This design was run with modified .lib files in place of the original ASAP7 PDK's. Gate delays, capacitances and power were changed (see the excerpt below), so these are not the results of the original ASAP7. The PDK's .lef, .gds and wire RC files are unchanged.

===== config.mk =====
export PLATFORM = asap7
export DESIGN_NAME = opctrl_vc_fifo
export DESIGN_NICKNAME = d
export VERILOG_FILES = /design/src/rtl/opctrl_vc_fifo.sv
export SDC_FILE = /design/constraint.sdc
export NUM_CORES = 1
export LEC_CHECK = 0
export BC_NLDM_LIB_FILES = /design/modified/asap7sc7p5t_AO_RVT_FF_nldm_211120.lib /design/modified/asap7sc7p5t_INVBUF_RVT_FF_nldm_220122.lib /design/modified/asap7sc7p5t_OA_RVT_FF_nldm_211120.lib /design/modified/asap7sc7p5t_SIMPLE_RVT_FF_nldm_211120.lib /design/modified/asap7sc7p5t_SEQ_RVT_FF_nldm_220123.lib
export BUFFER_PORTS_ARGS = -buffer_cell BUFx4_ASAP7_75t_R
export CELL_PAD_IN_SITES_DETAIL_PLACEMENT = 1
export CELL_PAD_IN_SITES_GLOBAL_PLACEMENT = 1
export CORE_MARGIN = 1
export CORE_UTILIZATION = 25
export CORNER = BC
export CTS_CLUSTER_DIAMETER = 5
export CTS_CLUSTER_SIZE = 25
export DETAILED_ROUTE_END_ITERATION = 6
export PLACE_DENSITY_LB_ADDON = 0.05
export SYNTH_ARGS = -nofsm -noshare
export SYNTH_HDL_FRONTEND = slang
export SYNTH_SLANG_ARGS = --single-unit

===== constraint.sdc =====
# times in ps, capacitances in fF
create_clock -name clk -period 370 [get_ports clk]
set_input_delay 0 -clock clk [delete_from_list [all_inputs] [get_ports clk]]
set_output_delay 0 -clock clk [all_outputs]
set_load 10 [all_outputs]

===== src/rtl/opctrl_vc_fifo.sv =====
// opctrl_vc_fifo: router output-port controller with two virtual-channel FIFOs.
//
// One granted input channel per cycle is written into the write VC, and the
// opposite VC is drained toward the downstream link. The ring polarity selects
// the VCs: polarity=0 writes VC0 and reads VC1, polarity=1 writes VC1 and reads VC0.
// Because of this, a single VC never sees a push and a pop in the same cycle.
//
// Ports:
//   clk             rising-edge clock
//   reset           synchronous, active-high; drops every queued flit
//   polarity        VC select (see above)
//   grant           one-hot grant from the arbiter; bit i selects data_in slice i
//   data_in         NUM_IN concatenated flits, slice i = [i*DATA_W +: DATA_W]
//   receive_output  downstream ready for a flit this cycle
//   data_out        registered flit to the link
//   send_output     registered valid for data_out, one cycle per flit
//   clear           combinational one-hot "flit taken" back to the granted input
//   empty / full    per-VC flags {VC1,VC0}, derived from the registered counts
//   grant_err       registered one-cycle pulse after a multi-hot grant
//
// Handshakes:
//   Upstream: a flit is taken in the cycle where clear[i] is high; when clear is
//   low, the input keeps its flit and must re-request.
//   Downstream: receive_output is a ready sampled at the clock edge. When it is
//   high and the read VC has a flit, that flit is popped at the edge and is
//   presented on data_out with send_output=1 for exactly one cycle. The
//   downstream must accept it because it has already signalled ready. When
//   send_output is low, data_out keeps its last value.
module opctrl_vc_fifo #(
  parameter int NUM_IN = 5,
  parameter int DATA_W = 64,
  parameter int DEPTH  = 2
) (
  input  logic                     clk,
  input  logic                     reset,
  input  logic                     polarity,
  input  logic [NUM_IN-1:0]        grant,
  input  logic [NUM_IN*DATA_W-1:0] data_in,
  input  logic                     receive_output,
  output logic [DATA_W-1:0]        data_out,
  output logic                     send_output,
  output logic [NUM_IN-1:0]        clear,
  output logic [1:0]               empty,
  output logic [1:0]               full,
  output logic                     grant_err
);

  localparam int CNT_W = $clog2(DEPTH + 1);
  localparam int PTR_W = (DEPTH > 1) ? $clog2(DEPTH) : 1;
  localparam logic [PTR_W-1:0] PTR_LAST = PTR_W'(DEPTH - 1);
  localparam logic [CNT_W-1:0] CNT_FULL = CNT_W'(DEPTH);

  logic              grant_multi;
  logic              grant_onehot;
  logic              wacc;
  logic              ren;
  logic [1:0]        push;
  logic [1:0]        pop;
  logic [DATA_W-1:0] wr_data;
  logic [DATA_W-1:0] head [2];

  // grant & (grant-1) clears the lowest set bit. Any remaining bit means the
  // grant is multi-hot.
  assign grant_multi  = (grant & (grant - NUM_IN'(1))) != '0;
  assign grant_onehot = (grant != '0) && !grant_multi;

  assign wacc = grant_onehot && !full[polarity];
  assign ren  = receive_output && !empty[~polarity];

  assign push = wacc ? (polarity ? 2'b10 : 2'b01) : 2'b00;
  assign pop  = ren  ? (polarity ? 2'b01 : 2'b10) : 2'b00;

  assign clear = wacc ? grant : '0;

  // An AND-OR mux is enough because a write happens only with a one-hot grant.
  always_comb begin
    wr_data = '0;
    for (int i = 0; i < NUM_IN; i++) begin
      if (grant[i]) begin
        wr_data = wr_data | data_in[i*DATA_W +: DATA_W];
      end
    end
  end

  for (genvar g = 0; g < 2; g++) begin : g_vc
    logic [DATA_W-1:0] mem [DEPTH];
    logic [PTR_W-1:0]  wr_ptr;
    logic [PTR_W-1:0]  rd_ptr;
    logic [CNT_W-1:0]  count;

    // The pointers wrap explicitly, so a DEPTH that is not a power of two
    // still uses every slot. Full and empty come from the count, not from
    // comparing the pointers.
    always_ff @(posedge clk) begin
      if (reset) begin
        wr_ptr <= '0;
        rd_ptr <= '0;
        count  <= '0;
      end else begin
        if (push[g]) begin
          wr_ptr <= (wr_ptr == PTR_LAST) ? '0 : wr_ptr + PTR_W'(1);
        end
        if (pop[g]) begin
          rd_ptr <= (rd_ptr == PTR_LAST) ? '0 : rd_ptr + PTR_W'(1);
        end
        if (push[g] && !pop[g]) begin
          count <= count + CNT_W'(1);
        end else if (pop[g] && !push[g]) begin
          count <= count - CNT_W'(1);
        end
      end
    end

    // The storage is not reset. After a reset, the zeroed count makes any
    // stale entries unreachable.
    always_ff @(posedge clk) begin
      if (push[g]) begin
        mem[wr_ptr] <= wr_data;
      end
    end

    assign head[g]  = mem[rd_ptr];
    assign empty[g] = (count == '0);
    assign full[g]  = (count == CNT_FULL);
  end

  always_ff @(posedge clk) begin
    if (reset) begin
      data_out    <= '0;
      send_output <= 1'b0;
      grant_err   <= 1'b0;
    end else begin
      send_output <= ren;
      grant_err   <= grant_multi;
      if (ren) begin
        data_out <= head[~polarity];
      end
    end
  end

endmodule


===== asap7_excerpts/config.mk =====
# From asap7/config.mk (excerpt)
# A value set with ?= is a default, which the design's own settings replace.
export DONT_USE_CELLS          = *x1p*_ASAP7* *xp*_ASAP7*
export DONT_USE_CELLS          += SDF* ICG*
export MIN_ROUTING_LAYER       ?= M2
export MIN_CLK_ROUTING_LAYER   ?= M4
export MAX_ROUTING_LAYER       ?= M7

===== asap7_excerpts/tech.lef =====
# From asap7/lef/asap7_tech_1x_201209.lef (excerpt)
LAYER M1
  TYPE ROUTING ;
  DIRECTION VERTICAL ;
  PITCH 0.036 ;
  WIDTH 0.018 ;
END M1
LAYER M2
  TYPE ROUTING ;
  DIRECTION HORIZONTAL ;
  WIDTH 0.018 ;
  PITCH 0.045 0.036 ;
END M2
LAYER M3
  TYPE ROUTING ;
  DIRECTION VERTICAL ;
  PITCH 0.036 ;
  WIDTH 0.018 ;
END M3
LAYER M4
  TYPE ROUTING ;
  DIRECTION HORIZONTAL ;
  PITCH 0.048 ;
  WIDTH 0.024 ;
END M4
LAYER M5
  TYPE ROUTING ;
  DIRECTION VERTICAL ;
  PITCH 0.048 ;
  WIDTH 0.024 ;
END M5
LAYER M6
  TYPE ROUTING ;
  DIRECTION HORIZONTAL ;
  PITCH 0.064 ;
  WIDTH 0.032 ;
END M6
LAYER M7
  TYPE ROUTING ;
  DIRECTION VERTICAL ;
  PITCH 0.064 ;
  WIDTH 0.032 ;
  TYPE ROUTING ;
  DIRECTION VERTICAL ;
END M7
# From asap7/lef/asap7sc7p5t_28_R_1x_220121a.lef (excerpt)
SITE asap7sc7p5t
  CLASS CORE ;
  SIZE 0.054 BY 0.270 ;
END asap7sc7p5t

===== asap7_excerpts/setRC.tcl =====
# From asap7/setRC.tcl (excerpt)
# kohm/um and fF/um, for estimates until the routed wires are extracted.
set_layer_rc -layer M2 -resistance 4.62311E-02 -capacitance 1.84542E-01
set_layer_rc -layer M3 -resistance 3.63251E-02 -capacitance 1.53955E-01
set_layer_rc -layer M4 -resistance 2.03083E-02 -capacitance 1.89434E-01
set_layer_rc -layer M5 -resistance 1.93005E-02 -capacitance 1.71593E-01
set_layer_rc -layer M6 -resistance 1.18619E-02 -capacitance 1.76146E-01
set_layer_rc -layer M7 -resistance 1.25311E-02 -capacitance 1.47030E-01
set_wire_rc -signal -resistance 3.23151E-02 -capacitance 1.73323E-01
set_wire_rc -clock -resistance 5.13971E-02 -capacitance 1.44549E-01

===== asap7_excerpts/modified/cells.lib =====
/* modified .lib (not the original values) */
/* Excerpt of the modified library that the flow read. It holds, for a selection of cell families,
   the type with the most instances after synthesis (run 1). Some cells of the worst setup path
   after layout (run 1) are included. Some of that path's arcs have their delay table, with only the
   index points near the path's slews and loads. Where several tables fit an arc's edges, the
   slowest sets its delay; tables that set no delay on this path are left out. Further tables are
   examples, with their first few index points only. Units and nominal conditions, the same in each
   file, are given once. Everything else is left out. */
/* /design/modified/asap7sc7p5t_AO_RVT_FF_nldm_211120.lib (modified) */
library (asap7sc7p5t_AO_RVT_FF_nldm_211120) {
  delay_model : table_lookup;
  capacitive_load_unit (1,ff);
  leakage_power_unit : "1pW";
  time_unit : "1ps";
  voltage_unit : "1V";
  nom_voltage : 0.77;
  lu_table_template (delay_template_7x7_x1) {
    variable_1 : input_net_transition;
    variable_2 : total_output_net_capacitance;
  }
  cell (AO21x1_ASAP7_75t_R) {
    area : 0.08748;
    pin (Y) {
      direction : output;
      function : "(A1 * A2) + (B)";
      max_capacitance : 46.08;
      timing () {
        related_pin : "A1";
        timing_sense : positive_unate;
        timing_type : combinational;
        cell_fall (delay_template_7x7_x1) {
          index_1 ("20, 40");
          index_2 ("1.44, 2.88, 5.76");
          values ( \
            "22.7009, 26.8374, 34.3958", \
            "27.342, 31.5972, 39.2773" \
          );
        }
      }
    }
    pin (A1) {
      direction : input;
      capacitance : 0.76881;
      rise_capacitance : 0.76881;
      fall_capacitance : 0.75838;
    }
    pin (A2) {
      direction : input;
      capacitance : 0.786375;
      rise_capacitance : 0.786375;
      fall_capacitance : 0.786161;
    }
    pin (B) {
      direction : input;
      capacitance : 0.786734;
      rise_capacitance : 0.777254;
      fall_capacitance : 0.786734;
    }
  }
  cell (AO222x2_ASAP7_75t_R) {
    area : 0.17496;
    leakage_power () {
      value : 172.65;
    }
    pin (Y) {
      direction : output;
      function : "(A1 * A2) + (B1 * B2) + (C1 * C2)";
      max_capacitance : 92.16;
    }
    pin (A1) {
      direction : input;
      capacitance : 0.758891;
      rise_capacitance : 0.749286;
      fall_capacitance : 0.758891;
    }
    pin (A2) {
      direction : input;
      capacitance : 0.716565;
      rise_capacitance : 0.716565;
      fall_capacitance : 0.716386;
    }
    pin (B1) {
      direction : input;
      capacitance : 0.754135;
      rise_capacitance : 0.745357;
      fall_capacitance : 0.754135;
    }
    pin (B2) {
      direction : input;
      capacitance : 0.696584;
      rise_capacitance : 0.696584;
      fall_capacitance : 0.695479;
    }
    pin (C1) {
      direction : input;
      capacitance : 0.80893;
      rise_capacitance : 0.80893;
      fall_capacitance : 0.808801;
    }
    pin (C2) {
      direction : input;
      capacitance : 0.755598;
      rise_capacitance : 0.755598;
      fall_capacitance : 0.746702;
    }
  }
}
/* /design/modified/asap7sc7p5t_INVBUF_RVT_FF_nldm_220122.lib (modified) */
library (asap7sc7p5t_INVBUF_RVT_FF_nldm_211120) {
  lu_table_template (delay_template_7x7_x1) {
    variable_1 : input_net_transition;
    variable_2 : total_output_net_capacitance;
  }
  cell (BUFx2_ASAP7_75t_R) {
    area : 0.0729;
    leakage_power () {
      value : 196.572;
    }
    pin (Y) {
      direction : output;
      function : "A";
      max_capacitance : 92.16;
    }
    pin (A) {
      direction : input;
      capacitance : 0.848252;
      rise_capacitance : 0.848252;
      fall_capacitance : 0.847758;
    }
  }
  cell (BUFx6f_ASAP7_75t_R) {
    area : 0.1458;
    pin (Y) {
      direction : output;
      function : "A";
      max_capacitance : 184.32;
      timing () {
        related_pin : "A";
        timing_sense : positive_unate;
        timing_type : combinational;
        cell_fall (delay_template_7x7_x1) {
          index_1 ("20, 40, 80");
          index_2 ("46.08, 92.16, 184.32");
          values ( \
            "38.055, 57.9266, 97.5711", \
            "43.2521, 63.1207, 102.696", \
            "50.6257, 70.5464, 110.097" \
          );
        }
      }
    }
    pin (A) {
      direction : input;
      capacitance : 1.95975;
      rise_capacitance : 1.95975;
      fall_capacitance : 1.95454;
    }
  }
  cell (INVx1_ASAP7_75t_R) {
    area : 0.04374;
    leakage_power () {
      value : 39.1394;
    }
    pin (Y) {
      direction : output;
      function : "!A";
      max_capacitance : 46.08;
      timing () {
        related_pin : "A";
        timing_sense : negative_unate;
        timing_type : combinational;
        cell_fall (delay_template_7x7_x1) {
          index_1 ("40, 80, 160");
          index_2 ("1.44, 2.88");
          values ( \
            "17.182, 24.6765", \
            "21.813, 31.7077", \
            "27.1985, 40.475" \
          );
        }
      }
    }
    pin (A) {
      direction : input;
      capacitance : 0.847808;
      rise_capacitance : 0.847761;
      fall_capacitance : 0.847808;
    }
  }
}
/* /design/modified/asap7sc7p5t_OA_RVT_FF_nldm_211120.lib (modified) */
library (asap7sc7p5t_OA_RVT_FF_nldm_211120) {
  lu_table_template (delay_template_7x7_x1) {
    variable_1 : input_net_transition;
    variable_2 : total_output_net_capacitance;
  }
  power_lut_template (power_template_7x7_x1) {
    variable_1 : input_transition_time;
    variable_2 : total_output_net_capacitance;
  }
  cell (OA21x2_ASAP7_75t_R) {
    area : 0.10206;
    leakage_power () {
      value : 234.418;
    }
    pin (Y) {
      direction : output;
      function : "(A1 * B) + (A2 * B)";
      max_capacitance : 92.16;
      timing () {
        related_pin : "B";
        timing_sense : positive_unate;
        timing_type : combinational;
        when : "(A1 * !A2)";
        cell_rise (delay_template_7x7_x1) {
          index_1 ("20, 40");
          index_2 ("1.44, 2.88");
          values ( \
            "24.4218, 27.7057", \
            "28.0098, 31.3794" \
          );
        }
      }
      internal_power () {
        related_pin : "B";
        when : "(!A1 * A2)";
        rise_power (power_template_7x7_x1) {
          index_1 ("5, 10");
          index_2 ("1.44, 2.88");
          values ( \
            "0.267531, 0.279912", \
            "0.260261, 0.27182" \
          );
        }
      }
    }
    pin (A1) {
      direction : input;
      capacitance : 0.698743;
      rise_capacitance : 0.689436;
      fall_capacitance : 0.698743;
    }
    pin (A2) {
      direction : input;
      capacitance : 0.732794;
      rise_capacitance : 0.732794;
      fall_capacitance : 0.732716;
    }
    pin (B) {
      direction : input;
      capacitance : 0.719043;
      rise_capacitance : 0.719043;
      fall_capacitance : 0.711055;
    }
  }
}
/* /design/modified/asap7sc7p5t_SIMPLE_RVT_FF_nldm_211120.lib (modified) */
library (asap7sc7p5t_SIMPLE_RVT_FF_nldm_250407) {
  lu_table_template (delay_template_7x7) {
    variable_1 : input_net_transition;
    variable_2 : total_output_net_capacitance;
  }
  power_lut_template (power_template_7x7) {
    variable_1 : input_transition_time;
    variable_2 : total_output_net_capacitance;
  }
  cell (AND3x1_ASAP7_75t_R) {
    area : 0.08748;
    cell_leakage_power : 136.058;
    leakage_power () {
      value : 136.058;
    }
    pin (Y) {
      direction : output;
      function : "(A * B * C)";
      max_capacitance : 46.08;
      timing () {
        related_pin : "A";
        timing_sense : positive_unate;
        timing_type : combinational;
        cell_rise (delay_template_7x7) {
          index_1 ("5, 10, 20");
          index_2 ("0.72, 1.44");
          values ( \
            "18.2792, 21.2501", \
            "19.7365, 22.6908", \
            "22.6251, 25.5949" \
          );
        }
      }
    }
    pin (A) {
      direction : input;
      capacitance : 0.908118;
      rise_capacitance : 0.906867;
      fall_capacitance : 0.908118;
    }
    pin (B) {
      direction : input;
      capacitance : 0.851301;
      rise_capacitance : 0.851301;
      fall_capacitance : 0.835774;
    }
    pin (C) {
      direction : input;
      capacitance : 0.89713;
      rise_capacitance : 0.89713;
      fall_capacitance : 0.880534;
    }
  }
  cell (MAJx2_ASAP7_75t_R) {
    area : 0.13122;
    cell_leakage_power : 170.774;
    leakage_power () {
      value : 170.774;
    }
    pin (Y) {
      direction : output;
      function : "(A * B) + (A * C) + (B * C)";
      max_capacitance : 92.16;
      timing () {
        related_pin : "A";
        timing_sense : positive_unate;
        timing_type : combinational;
        cell_rise (delay_template_7x7) {
          index_1 ("5, 10, 20");
          index_2 ("1.44, 2.88, 5.76");
          values ( \
            "16.5783, 19.1432, 23.531", \
            "18.0192, 20.5801, 24.9572", \
            "20.8694, 23.4227, 27.7896" \
          );
        }
      }
    }
    pin (A) {
      direction : input;
      capacitance : 0.640286;
      rise_capacitance : 0.640286;
      fall_capacitance : 0.63999;
    }
    pin (B) {
      direction : input;
      capacitance : 1.21318;
      rise_capacitance : 1.20246;
      fall_capacitance : 1.21318;
    }
    pin (C) {
      direction : input;
      capacitance : 1.04475;
      rise_capacitance : 1.04227;
      fall_capacitance : 1.04475;
    }
  }
  cell (NAND2x1_ASAP7_75t_R) {
    area : 0.08748;
    cell_leakage_power : 135.092;
    leakage_power () {
      value : 135.092;
    }
    pin (Y) {
      direction : output;
      function : "(!A) + (!B)";
      max_capacitance : 46.08;
      internal_power () {
        related_pin : "B";
        rise_power (power_template_7x7) {
          index_1 ("5, 10, 20");
          index_2 ("0.72, 1.44, 2.88");
          values ( \
            "0.372948, 0.407753, 0.439599", \
            "0.340151, 0.370348, 0.405471", \
            "0.328556, 0.346621, 0.370856" \
          );
        }
      }
    }
    pin (A) {
      direction : input;
      capacitance : 1.20846;
      rise_capacitance : 1.20846;
      fall_capacitance : 1.17075;
    }
    pin (B) {
      direction : input;
      capacitance : 1.21022;
      rise_capacitance : 1.20841;
      fall_capacitance : 1.21022;
    }
  }
  cell (NAND2x2_ASAP7_75t_R) {
    area : 0.1458;
    pin (Y) {
      direction : output;
      function : "(!A) + (!B)";
      max_capacitance : 92.16;
      timing () {
        related_pin : "B";
        timing_sense : negative_unate;
        timing_type : combinational;
        cell_rise (delay_template_7x7) {
          index_1 ("80, 160");
          index_2 ("1.44, 2.88, 5.76");
          values ( \
            "31.6592, 39.9011, 53.1019", \
            "44.786, 55.432, 72.9488" \
          );
        }
      }
    }
    pin (A) {
      direction : input;
      capacitance : 2.35098;
      rise_capacitance : 2.35098;
      fall_capacitance : 2.28053;
    }
    pin (B) {
      direction : input;
      capacitance : 2.48837;
      rise_capacitance : 2.4841;
      fall_capacitance : 2.48837;
    }
  }
  cell (NOR2x1_ASAP7_75t_R) {
    area : 0.08748;
    cell_leakage_power : 64.2221;
    leakage_power () {
      value : 64.2221;
    }
    pin (Y) {
      direction : output;
      function : "(!A * !B)";
      max_capacitance : 46.08;
      timing () {
        related_pin : "A";
        timing_sense : negative_unate;
        timing_type : combinational;
        cell_rise (delay_template_7x7) {
          index_1 ("5, 10, 20");
          index_2 ("0.72, 1.44");
          values ( \
            "8.44325, 10.794", \
            "9.95984, 12.3856", \
            "11.9137, 14.8059" \
          );
        }
      }
    }
    pin (A) {
      direction : input;
      capacitance : 1.29643;
      rise_capacitance : 1.25277;
      fall_capacitance : 1.29643;
    }
    pin (B) {
      direction : input;
      capacitance : 1.31399;
      rise_capacitance : 1.31399;
      fall_capacitance : 1.31165;
    }
  }
  cell (OR3x1_ASAP7_75t_R) {
    area : 0.08748;
    cell_leakage_power : 91.7364;
    leakage_power () {
      value : 91.7364;
    }
    pin (Y) {
      direction : output;
      function : "(A) + (B) + (C)";
      max_capacitance : 46.08;
    }
    pin (A) {
      direction : input;
      capacitance : 0.68638;
      rise_capacitance : 0.68638;
      fall_capacitance : 0.68509;
    }
    pin (B) {
      direction : input;
      capacitance : 0.643846;
      rise_capacitance : 0.631533;
      fall_capacitance : 0.643846;
    }
    pin (C) {
      direction : input;
      capacitance : 0.678581;
      rise_capacitance : 0.664821;
      fall_capacitance : 0.678581;
    }
  }
  cell (OR4x2_ASAP7_75t_R) {
    area : 0.11664;
    pin (Y) {
      direction : output;
      function : "(A) + (B) + (C) + (D)";
      max_capacitance : 92.16;
      timing () {
        related_pin : "B";
        timing_sense : positive_unate;
        timing_type : combinational;
        cell_fall (delay_template_7x7) {
          index_1 ("10, 20, 40");
          index_2 ("2.88, 5.76, 11.52");
          values ( \
            "42.9697, 49.5801, 60.4041", \
            "45.629, 52.2376, 63.0669", \
            "51.2311, 57.8228, 68.6958" \
          );
        }
      }
    }
    pin (A) {
      direction : input;
      capacitance : 0.689801;
      rise_capacitance : 0.689801;
      fall_capacitance : 0.688595;
    }
    pin (B) {
      direction : input;
      capacitance : 0.644669;
      rise_capacitance : 0.632387;
      fall_capacitance : 0.644669;
    }
    pin (C) {
      direction : input;
      capacitance : 0.642267;
      rise_capacitance : 0.629461;
      fall_capacitance : 0.642267;
    }
    pin (D) {
      direction : input;
      capacitance : 0.661201;
      rise_capacitance : 0.646814;
      fall_capacitance : 0.661201;
    }
  }
  cell (XOR2x2_ASAP7_75t_R) {
    area : 0.16038;
    cell_leakage_power : 331.212;
    leakage_power () {
      value : 331.212;
    }
    pin (Y) {
      direction : output;
      function : "(A * !B) + (!A * B)";
      max_capacitance : 92.16;
      timing () {
        related_pin : "A";
        timing_sense : non_unate;
        timing_type : combinational;
        cell_rise (delay_template_7x7) {
          index_1 ("5, 10, 20");
          index_2 ("1.44, 2.88, 5.76");
          values ( \
            "28.8692, 32.1002, 37.6002", \
            "30.703, 33.9391, 39.4381", \
            "33.8923, 37.1311, 42.6335" \
          );
        }
      }
    }
    pin (A) {
      direction : input;
      capacitance : 1.11533;
      rise_capacitance : 1.02897;
      fall_capacitance : 1.11533;
    }
    pin (B) {
      direction : input;
      capacitance : 1.21155;
      rise_capacitance : 1.21155;
      fall_capacitance : 1.20422;
    }
  }
}
/* /design/modified/asap7sc7p5t_SEQ_RVT_FF_nldm_220123.lib (modified) */
library (asap7sc7p5t_SEQ_RVT_FF_nldm_220123) {
  lu_table_template (delay_template_7x7) {
    variable_1 : input_net_transition;
    variable_2 : total_output_net_capacitance;
  }
  power_lut_template (passive_power_template_7x1) {
    variable_1 : input_transition_time;
  }
  cell (DFFHQNx1_ASAP7_75t_R) {
    area : 0.2916;
    leakage_power () {
      value : 293.861;
    }
    pin (QN) {
      direction : output;
      function : "IQN";
      max_capacitance : 46.08;
    }
    pin (CLK) {
      direction : input;
      capacitance : 0.51679;
      rise_capacitance : 0.512275;
      fall_capacitance : 0.51679;
      internal_power () {
        when : "(!D * !QN)";
        fall_power (passive_power_template_7x1) {
          index_1 ("5, 10");
          values ( \
            "0.890524, 0.883336" \
          );
        }
      }
    }
    pin (D) {
      direction : input;
      capacitance : 0.615136;
      rise_capacitance : 0.615136;
      fall_capacitance : 0.613063;
    }
    ff (IQN,IQNN) {
      clocked_on : "CLK";
      next_state : "!D";
    }
  }
  cell (DFFHQNx2_ASAP7_75t_R) {
    area : 0.30618;
    pin (QN) {
      direction : output;
      function : "IQN";
      max_capacitance : 92.16;
      timing () {
        related_pin : "CLK";
        timing_sense : non_unate;
        timing_type : rising_edge;
        cell_rise (delay_template_7x7) {
          index_1 ("5, 10, 20");
          index_2 ("1.44, 2.88, 5.76");
          values ( \
            "59.058, 64.8402, 74.0532", \
            "61.4083, 67.1869, 76.4337", \
            "65.29, 71.0679, 80.2775" \
          );
        }
      }
    }
    pin (CLK) {
      direction : input;
      capacitance : 0.516739;
      rise_capacitance : 0.512241;
      fall_capacitance : 0.516739;
    }
    pin (D) {
      direction : input;
      capacitance : 0.615337;
      rise_capacitance : 0.615337;
      fall_capacitance : 0.613238;
    }
    ff (IQN,IQNN) {
      clocked_on : "CLK";
      next_state : "!D";
    }
  }
}

# results with the modified .lib
# == Word-level counts from Yosys, hierarchy flattened ==
# Memories as Yosys holds them, arrays and structs flattened. A register that Yosys moved wholly into a read port is not among the register bits.
# Cells that the tools add are included.
# classes
add_sub_neg,9
mul,0
div,0
order_cmp,3
eq_ne,2
n_shift,0
muxes,33
bitwise_logic,7
reduce_logical,20
# ops
op,n
2-to-1 mux 64 bit,8
bitwise OR 64 bit,4
2-to-1 mux 1 bit,16
2-to-1 mux 2 bit,8
nonzero test 5 bit,2
logical AND 1 bit,7
logical NOT 1 bit,7
bitwise AND 5 bit,1
2-to-1 mux 5 bit,1
subtractor 5 x 1 -> 5 bit (second input constant),1
adder 1 bit (second input constant),4
adder 2 x 1 -> 2 bit (second input constant),2
== test 2 bit (second input constant),2
logical NOT 2 bit,2
less-than comparator 1 x 2 -> 1 bit (second input constant),2
nonzero test 2 bit,2
subtractor 2 x 1 -> 2 bit (second input constant),2
>= comparator 2 bit (second input constant),1
NOT 1 -> 2 bit,1
NOT 1 bit,1
# word_totals
regBits,74
latch_bits,0
ramBits,256
romBits,0
in_bits,329
output_inout_bits,75
elab_cells,85
memories,2
# mem_list
memory,words,word_bits,rd,rd_clocked_by_memory_dff,wr,line,source
g_vc[0].mem,2,64,1,1,1,86,logic [DATA_W-1:0] mem [DEPTH];
g_vc[1].mem,2,64,1,1,1,86,

# == Longest topological paths before layout ==
# Gate-level depths: netlist (run 1).
# depth
depth_word,11
depth_mapped,8
ltp_nobuf,5

# == Worst setup path after synthesis (run 1) ==
# Ideal clock, no wire load.
# synth_timing
path_kind,flip-flop to flip-flop
start,register g_vc[0].count[1]
end,register data_out[18]
t_arrival_ps,272.1
required_ps,347.0
setup_slack_ps,74.8
stages_incl_launch_ff,8
period_less_slack_ps,295.2
cell_sequence,DFFHQNx1 AND2x2 AO21x1 AO21x1 BUFx2 BUFx2 NAND2x1 AND3x1
# synth_via
elab_chain_cells,5
# synth_lines
element,line,source
"start, declared",89,logic [CNT_W-1:0] count;
"start signal, assigned",107,count <= count + CNT_W'(1);
"start signal, assigned",109,count <= count - CNT_W'(1);
logical NOT 2 bit,123,assign empty[g] = (count == '0);
via empty[0],43,"output logic [1:0] empty,"
2-to-1 mux 1 bit (not written as such) (2 in a row),68,assign ren = receive_output && !empty[~polarity];
logical NOT 1 bit,68,
logical AND 1 bit,68,
"end signal, assigned",136,data_out <= head[~polarity];
"end, declared",40,"output logic [DATA_W-1:0] data_out,"
# The timed path passes the listed nets, and every way through them passes these cells. The select of a mux whose other input is x is not followed.
# A chain may end at the register's enable or synchronous reset.

# == Worst setup path after layout (run 1) ==
# layout_timing
start,register g_vc[0].count[1]
end,memory g_vc[0].mem[1][15]
# layout_via
elab_chain_cells,8
# layout_lines
element,line,source
== test 2 bit,124,assign full[g] = (count == CNT_FULL);
2-to-1 mux 1 bit (not written as such) (2 in a row),67,assign wacc = grant_onehot && !full[polarity];
logical NOT 1 bit,67,
logical AND 1 bit,67,
2-to-1 mux 2 bit,70,assign push = wacc ? (polarity ? 2'b10 : 2'b01) : 2'b00;
2-to-1 mux 1 bit,117,if (push[g]) begin
2-to-1 mux 1 bit (not written as such),118,mem[wr_ptr] <= wr_data;
"end, declared",86,
# No other way between the ends. The select of a mux whose other input is x is not followed.

# == Cells and area after synthesis (run 1), for the excerpt's cell types ==
# synth_cells_by_type
cell_type,n,area_um2
NAND2x1,454,39.716
DFFHQNx1,332,96.811
OA21x2,256,26.127
INVx1,202,8.835
BUFx2,127,9.258
AND3x1,69,6.036
OR3x1,68,5.949
AO222x2,64,11.197
BUFx6f,17,2.479
AO21x1,6,0.525
XOR2x2,2,0.321
NOR2x1,2,0.175
MAJx2,1,0.131
other types (15),236,29.510
total,1836,237.071

# == Worst setup path after layout (run 1), arc by arc ==
# Extracted parasitics: loads include the wires, and delays are computed at the effective capacitance, not at the whole load.
# layout_path_start
path_kind,flip-flop to flip-flop
launch_clock_arrival_ps,89.8
# layout_arcs
cell_type,pins,edges,wire_delay_in_ps,input_transition_ps,fanout,load_cap_fF,arc_delay_ps,t_out_ps
DFFHQNx2,CLK -> QN,rise -> rise,0.0,8.8,5,5.27,74.1,163.9
INVx1,A -> Y,rise -> fall,0.5,42.3,3,2.50,23.0,187.3
AO21x1,A1 -> Y,fall -> fall,0.1,29.4,4,3.84,31.4,218.8
OR4x2,B -> Y,fall -> fall,0.5,26.0,4,8.22,58.2,277.5
BUFx6f,A -> Y,fall -> fall,0.6,39.3,46,61.98,35.0,313.2
NAND2x2,B -> Y,fall -> rise,34.7,122.0,1,0.79,34.3,382.1
OA21x2,B -> Y,rise -> rise,0.1,37.2,1,0.98,26.4,408.6
BUFx2,A -> Y,rise -> rise,0.1,13.3,1,0.85,15.6,424.3
# layout_path_end
t_arrival_ps,424.4
required_ps,440.4
setup_slack_ps,16.1

# results with the modified .lib
==> results.yml, run 1 <==
setup_path:
  crit_slowest_cell: "DFFHQNx2"
  critical_path.endpoint_type: "register"
  setup.worst_path.start_class: "register"
  worst-setup-path-type: "reg2reg"
  crit_required_ps: 440
  r2r_setup_slack_ps: 16
  r2r-start: "g_vc[0].count[1]"
  worstPathMaxFanout: 46
  crit_path_max_incr_delay_ps: 74
  reg2regPathDepth: 7
  timing.rr.end: "g_vc[0].mem[1][15]"
  worstPathArrival_ps: 424
  crit_chain: "INVx1 -> AO21x1 -> OR4x2 -> BUFx6f -> NAND2x2 -> OA21x2 -> BUFx2"
timing:
  holdWs_ps: 4.04
  relSlewSlack_pct: 29.5
  period_minus_slack_ps: 354
  drv_slew: 0
  skew_ps: 10.6
  setup_viol: 0
  hold_viol: 0
  maxClockFrequency_mhz: 2830
  rsz0062_at_grt: "false"
  tns_ps: 0
  worst_pin_slew_ps: 225
  fin_crit_sh_pct: 95.7
outcome:
  outcome: "finished clean"
yosys:
  ys_types: 28
  yosys.area_share.simple_pct: 22.7
  netlist_area_um2: 237
  synth_xor_area_share_pct: 0.135
  synth_fp_nets: 2165
  synth_comb_area_leader: "compound AO/OA/AOI/OAI gates"
  async_flop_share_pct: 0
  syn_inst: 1836
  synth_flop_cell: "DFFHQNx1"
  synth-compound-area-share_pct: 26.8
  ys_ff_latch: 332
  synthAdderAreaFrac_pct: 0.0554
  ys.warnings.count: 1
  postSynthAreaPerCell_um2: 0.129
  ys_seq_area_share_pct: 40.8
clock_tree:
  path_clk_slew_ps: 9
  cts_htree_levels: 3
  cts_root_buf: "BUFx8"
  insertion_delay_ps: 92
  postCtsSetupBuffers: 0
  cts_tree: "done"
  numCtsBuffers: 74
  clock-sinks: 332
  ctsLongestPathBuffers: 3
placement:
  hpwl_um: 4880
  port_buffers: 403
  placed_area_um2: 279
  finalWeightedCongestion: 0.549
  place_inst: 2408
detailed_routing:
  drc: 0
  ant_nets: 0
  num_vias: 20300
  wirelength_um: 7500
  routedWlPerCell_um: 2.45
  drtIter0Drc: 406
  vias_per_cell: 6.63
  dr.pass1.iters: 7
global_route:
  m4_usage_pct: 2.54
  grtUsageTotal_pct: 8.34
  use_m3_pct: 16.8
  globalRoutem2Util_pct: 18.6
  grt-busiest-layer: "M2"
  grt_max_degree: 89
  overflow: 0
  grt_pass1_wl_um: 11400
  grt_pass1_vias: 20700
power:
  vdd.ir_drop.worst_mv: 6.71
  power_mw: 8.51
  power_density_nw_per_um2: 24500
  p_leak_nw: 477
finish:
  insertedDiodeCount: 0
  final-instance-count-excl-fill: 3062
  syn_to_final_growth_pct: 46.8
  post-route-cell-area_um2: 348
  finish.net_count: 3054
  drive_gt1_share_pct: 56.6
hold_path:
  worstHoldStart: "grant[0]"
  hp-class: "in2reg"
  hold-path-cell-count: 4
  whs_endpoint: "grant_err"
floorplanning:
  start_util_pct: 25.3
  dieHeight_um: 32.8
  die_area_um2: 1080
  rows: 113
  die_x_um: 32.8
  ios: 404
  coreArea_um2: 937
flow_run:
  cap_violations: 0
metal layers:
metal / vias up / wire length [µm]
M1: 8115 / -
M2: 11000 / 3090
M3: 843 / 3540
M4: 348 / 517
M5: 0 / 348
M6: 0 / 0
M7: - / 0
state kept, by name, summed over array words and instances (netlist names), named ones only:
signal	cells
g_vc.wr_ptr	2
g_vc.mem	256
g_vc.rd_ptr	2
data_out	64
send_output	1
grant_err	1
g_vc.count	4
area by class of cell:
type | instances | area, µm²
fill | 5623 | 589
inverter | 202 | 8.88
timing repair buffer | 969 | 84.9
tap | 283 | 8.25
clock inverter | 19 | 1.41
sequential | 332 | 96.9
multi-input combinational | 1146 | 118
clock buffer | 111 | 29.4
Yosys cell counts, types with 2 or more instances:
cell type	count	area, µm²
BUFx2	127	9.26
BUFx6f	17	2.48
OR3x1	68	5.95
XOR2x2	2	0.321
AO222x2	64	11.2
INVx1	202	8.84
AO21x1	6	0.525
AND2x2	12	1.05
NOR2x1	2	0.175
DFFHQNx1	332	96.8
BUFx3	3	0.262
AND3x1	69	6.04
BUFx4f	4	0.467
OA21x2	256	26.1
OAI21x1	3	0.350
BUFx12f	4	1.05
OA211x2	131	15.3
NAND2x1	454	39.7
AO221x1	64	9.33
OR2x2	3	0.262
OR4x1	6	0.612
cell families (layout without fill, tap and decap cells):
kind of cell               Yosys count  in the layout
DFF                                332            332
AOI/OAI and AO/OA                  528            528
and+or+nand+nor                    615            615
xor gates and xnor gates             2              2
buffers and inverters              358           1301
adders and majority gates            1              1
worst max-delay path: cells and delay by family, from the launching register on:
kind | cells | cell delay (ps)
compound gates | 2 | 58
buf+inv | 3 | 74
simple gates | 2 | 92
flops | 1 | 74
cells in the final DEF (no fill, tap or decap), types with 2 or more instances in the layout:
cell	n
INVx3	3
OR4x1	2
AO221x1	64
BUFx8	9
DFFHQNx3	2
AND2x2	12
BUFx24	3
BUFx12	14
OR2x2	3
BUFx6f	15
OAI21x1	3
INVx4	5
BUFx2	524
AND3x1	69
OA21x2	256
BUFx4f	5
BUFx3	24
BUFx5	13
NAND2x1	448
NAND2x2	6
OA211x2	131
NOR2x1	2
OR4x2	4
OR3x1	68
AO222x2	64
DFFHQNx1	329
INVx1	211
AO21x1	5
BUFx4	403
XOR2x2	2
BUFx16f	70
repair_timing:
action | in CTS | in global routing
gates resized for setup | 0 | 7
hold endpoints to repair | 302 | 9
hold buffers | 508 | 16
endpoints found under the setup margin | 0 | 13
how the worst max path moves through the flow:
stage	startpoint	end	slack (ps)	cells after the start
2_1_floorplan	g_vc[0].count[1]	data_out[18]	75	7
3_3_place_gp	g_vc[0].count[1]	g_vc[0].mem[0][49]	37	6
3_5_place_dp	g_vc[0].count[1]	g_vc[0].mem[0][56]	30	6
4_1_cts	g_vc[0].count[1]	clear[0]	24	5
5_1_grt	g_vc[0].count[1]	g_vc[0].mem[1][17]	6	7
6_report	g_vc[0].count[1]	g_vc[0].mem[1][15]	16	7
stage by stage:
step,utilization (%),worst slack [ps]
6_report,37.1,16.1
5_1_grt,37.1,5.77
4_1_cts,37.0,23.5
3_5_place_dp,29.7,30.1
3_3_place_gp,29.7,37.2
2_1_floorplan,-,74.8
where the power goes:
group | internal (mW) | switching (mW)
clock | 3.44 | 1.00
combinational | 1.13 | 0.560
sequential | 2.17 | 0.214
Power figures use the tool's default switching activity.
==> inputs of run 2 (changes only) <==
Settings changed: SETUP_SLACK_MARGIN set to 50.0.
# results with the modified .lib
==> results.yml, run 2 (synthesized netlist as in run 1, its figures left out) <==
outcome:
  outcome: "finished clean"
clock_tree:
  cts_root_buf: "BUFx8"
  ctsLongestPathBuffers: 3
  cts_tree: "done"
  insertion_delay_ps: 91
  path_clk_slew_ps: 9
  cts_htree_levels: 3
  clock-sinks: 332
  numCtsBuffers: 74
detailed_routing:
  routedWlPerCell_um: 2.47
  wirelength_um: 7530
  ant_nets: 0
  wirelength_m2_um: 3080
  num_vias: 20300
  wl_m4_um: 526
  m3_length_um: 3580
  vias_per_cell: 6.65
  dr.pass1.iters: 4
  drc: 0
  drtIter0Drc: 392
  top_layer: "M5"
timing:
  setup_viol: 0
  relSlewSlack_pct: 28.3
  worst_slack_ps: 15.6
  worst_pin_slew_ps: 229
  holdWs_ps: 5.40
  drv_slew: 0
  period_minus_slack_ps: 354
  tns_ps: 0
  skew_ps: 10.6
  fin_crit_sh_pct: 95.8
  hold_viol: 0
  maxClockFrequency_mhz: 2820
  rsz0062_at_grt: "true"
global_route:
  grt_pass1_vias: 20700
  grt_pass1_wl_um: 11400
  grt_max_degree: 89
  grtUsageTotal_pct: 8.31
  overflow: 0
power:
  p_leak_nw: 483
  power_density_nw_per_um2: 24300
  vdd.ir_drop.worst_mv: 6.70
floorplanning:
  ios: 404
  die_area_um2: 1080
  rows: 113
  die_x_um: 32.8
  dieHeight_um: 32.8
  start_util_pct: 25.3
  coreArea_um2: 937
finish:
  final_common_cell: "BUFx2"
  insertedDiodeCount: 0
  layout_common_cells: "BUFx2 (497), NAND2x1 (435), BUFx4 (403), DFFHQNx1 (329), OA21x2 (256)"
  drive_gt1_share_pct: 57.0
  syn_to_final_growth_pct: 47.3
  largest_registers: "g_vc.mem (256), data_out (64), g_vc.count (4)"
  finish.net_count: 3043
  top_register: "g_vc.mem"
  largest_reg_flops: 256
  final-instance-count-excl-fill: 3051
  post-route-cell-area_um2: 349
setup_path:
  worstPathArrival_ps: 424
  worstPathMaxFanout: 46
  worst-setup-path-type: "reg2reg"
  critical_path.endpoint_type: "register"
  setup.worst_path.start_class: "register"
  crit_required_ps: 439
placement:
  hpwl_um: 4880
  placed_area_um2: 279
  dpl_worst_slack_ps: 30.1
  finalWeightedCongestion: 0.549
  port_buffers: 403
  place_inst: 2408
flow_run:
  cap_violations: 0
hold_path:
  hp-class: "in2reg"
==> run 2: cell count changes in the layout (fill, tap and decap cells not counted), moves of 2 or more <==
cell / previous run / this run
BUFx2: 524 / 497
NAND2x1: 448 / 435
NAND2x2: 6 / 19
BUFx3: 24 / 34
AO21x1: 5 / 3
AO21x2: 1 / 3
BUFx16f: 70 / 72
==> run 2: per-stage QoR <==
stage,power [mW],util [%]
finish,8.50,37.2
global placement,3.84,29.7
detailed placement,3.85,29.7
floorplan,3.51,-
global route,8.69,37.2
CTS,8.52,36.9
==> run 2: path summary, 6_finish.rpt <==
check / endpoint / start / slack [ps] / cells after the start
hold reg to reg: register / g_vc[1].rd_ptr / 66 / 2
setup reg to reg: g_vc[0].mem[1][31] / g_vc[0].count[1] / 16 / 7
setup / recovery: g_vc[0].mem[1][31] / g_vc[0].count[1] / 16 / 7
hold / removal: g_vc[0].mem[1][22] / data_in[86] / 5 / 6
==> run 2: layout make-up <==
| cell class | count | area, µm² |
|---|---|---|
| fill | 5610 | 588 |
| multi-input combinational | 1146 | 119 |
| clock inverter | 19 | 1.41 |
| sequential | 332 | 96.9 |
| clock buffer | 111 | 29.4 |
| timing repair buffer | 958 | 85.3 |
| inverter | 202 | 8.89 |
| tap | 283 | 8.25 |
==> run 2: critical path, stage by stage, from the launching register on <==
cell,delay [ps]
DFFHQNx2,73
INVx2,16
AO21x2,28
OR4x2,54
BUFx6f,24
BUFx16f,18
NAND2x1,44
OA21x2,27
==> run 2: timing repair <==
action                                 4_1_cts  5_1_grt
gates resized for setup                      4       34
setup endpoints to repair                   53      142
hold buffers                               497        0
pin swaps                                    1       10
setup buffers                                3       12
gates cloned                                 0        1
endpoints found under the hold margin      302        0
==> run 2: routing by layer <==
| layer | track usage, % | vias up |
|---|---|---|
| M6 | 0 | 0 |
| M3 | 16.7 | 848 |
| M7 | 0 | - |
| M1 | - | 8093 |
| M2 | 18.6 | 11000 |
| M5 | 2.64 | 0 |
| M4 | 2.54 | 346 |
==> run 2: power by group <==
part           leakage [nW]  total (mW)  switching, mW  internal, mW
Clock                  66.7        4.44           1.00          3.43
Sequential             91.0        2.39          0.218          2.17
Combinational           326        1.67          0.554          1.12
Total                   483        8.50           1.77          6.72
==> inputs of run 3 (changes only) <==
Settings changed: CELL_PAD_IN_SITES_GLOBAL_PLACEMENT 1 to 2, CTS_BUF_LIST set to BUFx8_ASAP7_75t_R.
# results with the modified .lib
==> results.yml, run 3 (synthesized netlist as in run 1, its figures left out) <==
hold_path:
  hp-class: "in2reg"
  worstHoldStart: "receive_output"
clock_tree:
  path_clk_slew_ps: 12
  insertion_delay_ps: 80
  cts_tree: "done"
  ctsLongestPathBuffers: 3
  cts_root_buf: "BUFx8"
  clock-sinks: 332
  cts_htree_levels: 3
  numCtsBuffers: 73
detailed_routing:
  routedWlPerCell_um: 2.51
  num_vias: 20000
  m3_length_um: 3510
  ant_nets: 0
  drtIter0Drc: 467
  dr.pass1.iters: 4
  vias_per_cell: 6.75
  wirelength_um: 7450
  drc: 0
  wirelength_m2_um: 3080
  wl_m4_um: 491
finish:
  drive_gt1_share_pct: 55.1
  insertedDiodeCount: 0
  largest_reg_flops: 256
  largest_registers: "g_vc.mem (256), data_out (64), g_vc.count (4)"
  final_common_cell: "NAND2x1"
  final-instance-count-excl-fill: 2969
  finish.net_count: 2964
  top_register: "g_vc.mem"
  post-route-cell-area_um2: 328
  syn_to_final_growth_pct: 38.5
  final_core_util_pct: 35.0
  layout_common_cells: "NAND2x1 (447), BUFx2 (430), BUFx4 (403), DFFHQNx1 (326), OA21x2 (256)"
outcome:
  outcome: "finished clean"
floorplanning:
  start_util_pct: 25.3
  rows: 113
  die_x_um: 32.8
  ios: 404
  coreArea_um2: 937
  dieHeight_um: 32.8
  die_area_um2: 1080
timing:
  tns_ps: 0
  setup_viol: 0
  hold_viol: 0
  fin_crit_sh_pct: 87.9
  rsz0062_at_grt: "true"
  relSlewSlack_pct: 52.7
  drv_slew: 0
  skew_ps: 6.76
  worst_pin_slew_ps: 151
  period_minus_slack_ps: 325
  maxClockFrequency_mhz: 3070
global_route:
  grt_pass1_vias: 20400
  grt_max_degree: 74
  grt_pass1_wl_um: 11200
  overflow: 0
  grtUsageTotal_pct: 8.19
placement:
  port_buffers: 403
  place_inst: 2404
  hpwl_um: 4860
  finalWeightedCongestion: 0.556
  placed_area_um2: 279
setup_path:
  setup.worst_path.start_class: "register"
  worstPathMaxFanout: 72
  worstPathArrival_ps: 388
  crit_required_ps: 432
  critical_path.startpoint: "g_vc[0].count[1]"
  worst-setup-path-type: "reg2reg"
  critical_path.endpoint_type: "register"
  r2r-start: "g_vc[0].count[1]"
power:
  p_leak_nw: 432
  vdd.ir_drop.worst_mv: 4.22
  power_density_nw_per_um2: 18800
flow_run:
  cap_violations: 0
run 3: changes by cell type in the layout (fill, tap and decap cells not counted), moves of 8 or more:
cell / before / now
BUFx16f: 72 / 1
BUFx2: 497 / 430
BUFx3: 34 / 26
BUFx8: 10 / 76
NAND2x2: 19 / 7
INVx2: 2 / 21
NAND2x1: 435 / 447
BUFx5: 13 / 0
INVx1: 210 / 219
BUFx12: 14 / 0
run 3: final cells by class:
class	instances	area, µm²
fill	5573	609
sequential	332	96.9
clock buffer	76	13.3
tap	283	8.25
inverter	202	8.91
clock inverter	50	2.86
multi-input combinational	1146	118
timing repair buffer	880	79.9
run 3: where the power goes:
| group | internal (mW) | switching [mW] | leakage (nW) |
|---|---|---|---|
| combinational | 1.09 | 0.544 | 313 |
| clock | 1.46 | 0.705 | 28.0 |
| sequential | 2.16 | 0.213 | 91.2 |
run 3: layer usage:
layer,share of wire [%],global-route usage [%],up-vias
M1,-,-,7932
M2,41,18.0,10900
M3,47,16.7,832
M4,6.6,2.52,367
M5,4.9,2.68,0
M6,0,0,0
M7,0,0,-
run 3: path summary, 6_finish.rpt:
check	to	slack, ps	cells past startpoint
setup / recovery	g_vc[0].mem[0][6]	45	6
hold / removal	g_vc[1].rd_ptr	8	6
setup reg to reg	g_vc[0].mem[0][6]	45	6
hold reg to reg	register	71	2
run 3: what timing repair did:
item | 4_1_cts | 5_1_grt
endpoints found under the setup margin | 57 | 104
cloned | 0 | 1
gates resized for setup | 5 | 13
hold buffers | 430 | 0
pin swaps | 3 | 5
endpoints found under the hold margin | 290 | 0
setup buffers | 2 | 6
run 3: stage by stage:
step / worst slack, ps / total power, mW / hold WS [ps]
detailed placement: 28.1 / 3.85 / 19.8
floorplan: 74.8 / 3.51 / -6.59
CTS: 51.0 / 6.21 / 0.159
finish: 44.6 / 6.17 / 7.71
global placement: 35.6 / 3.84 / 19.8
global route: 47.4 / 6.35 / 4.34
run 3: critical path, stage by stage (launching register included):
cell and delay [ps]:
DFFHQNx2 67, INVx2 14, AO21x2 27, OR4x2 49
BUFx24 31, NAND2x2 47, OA21x2 27
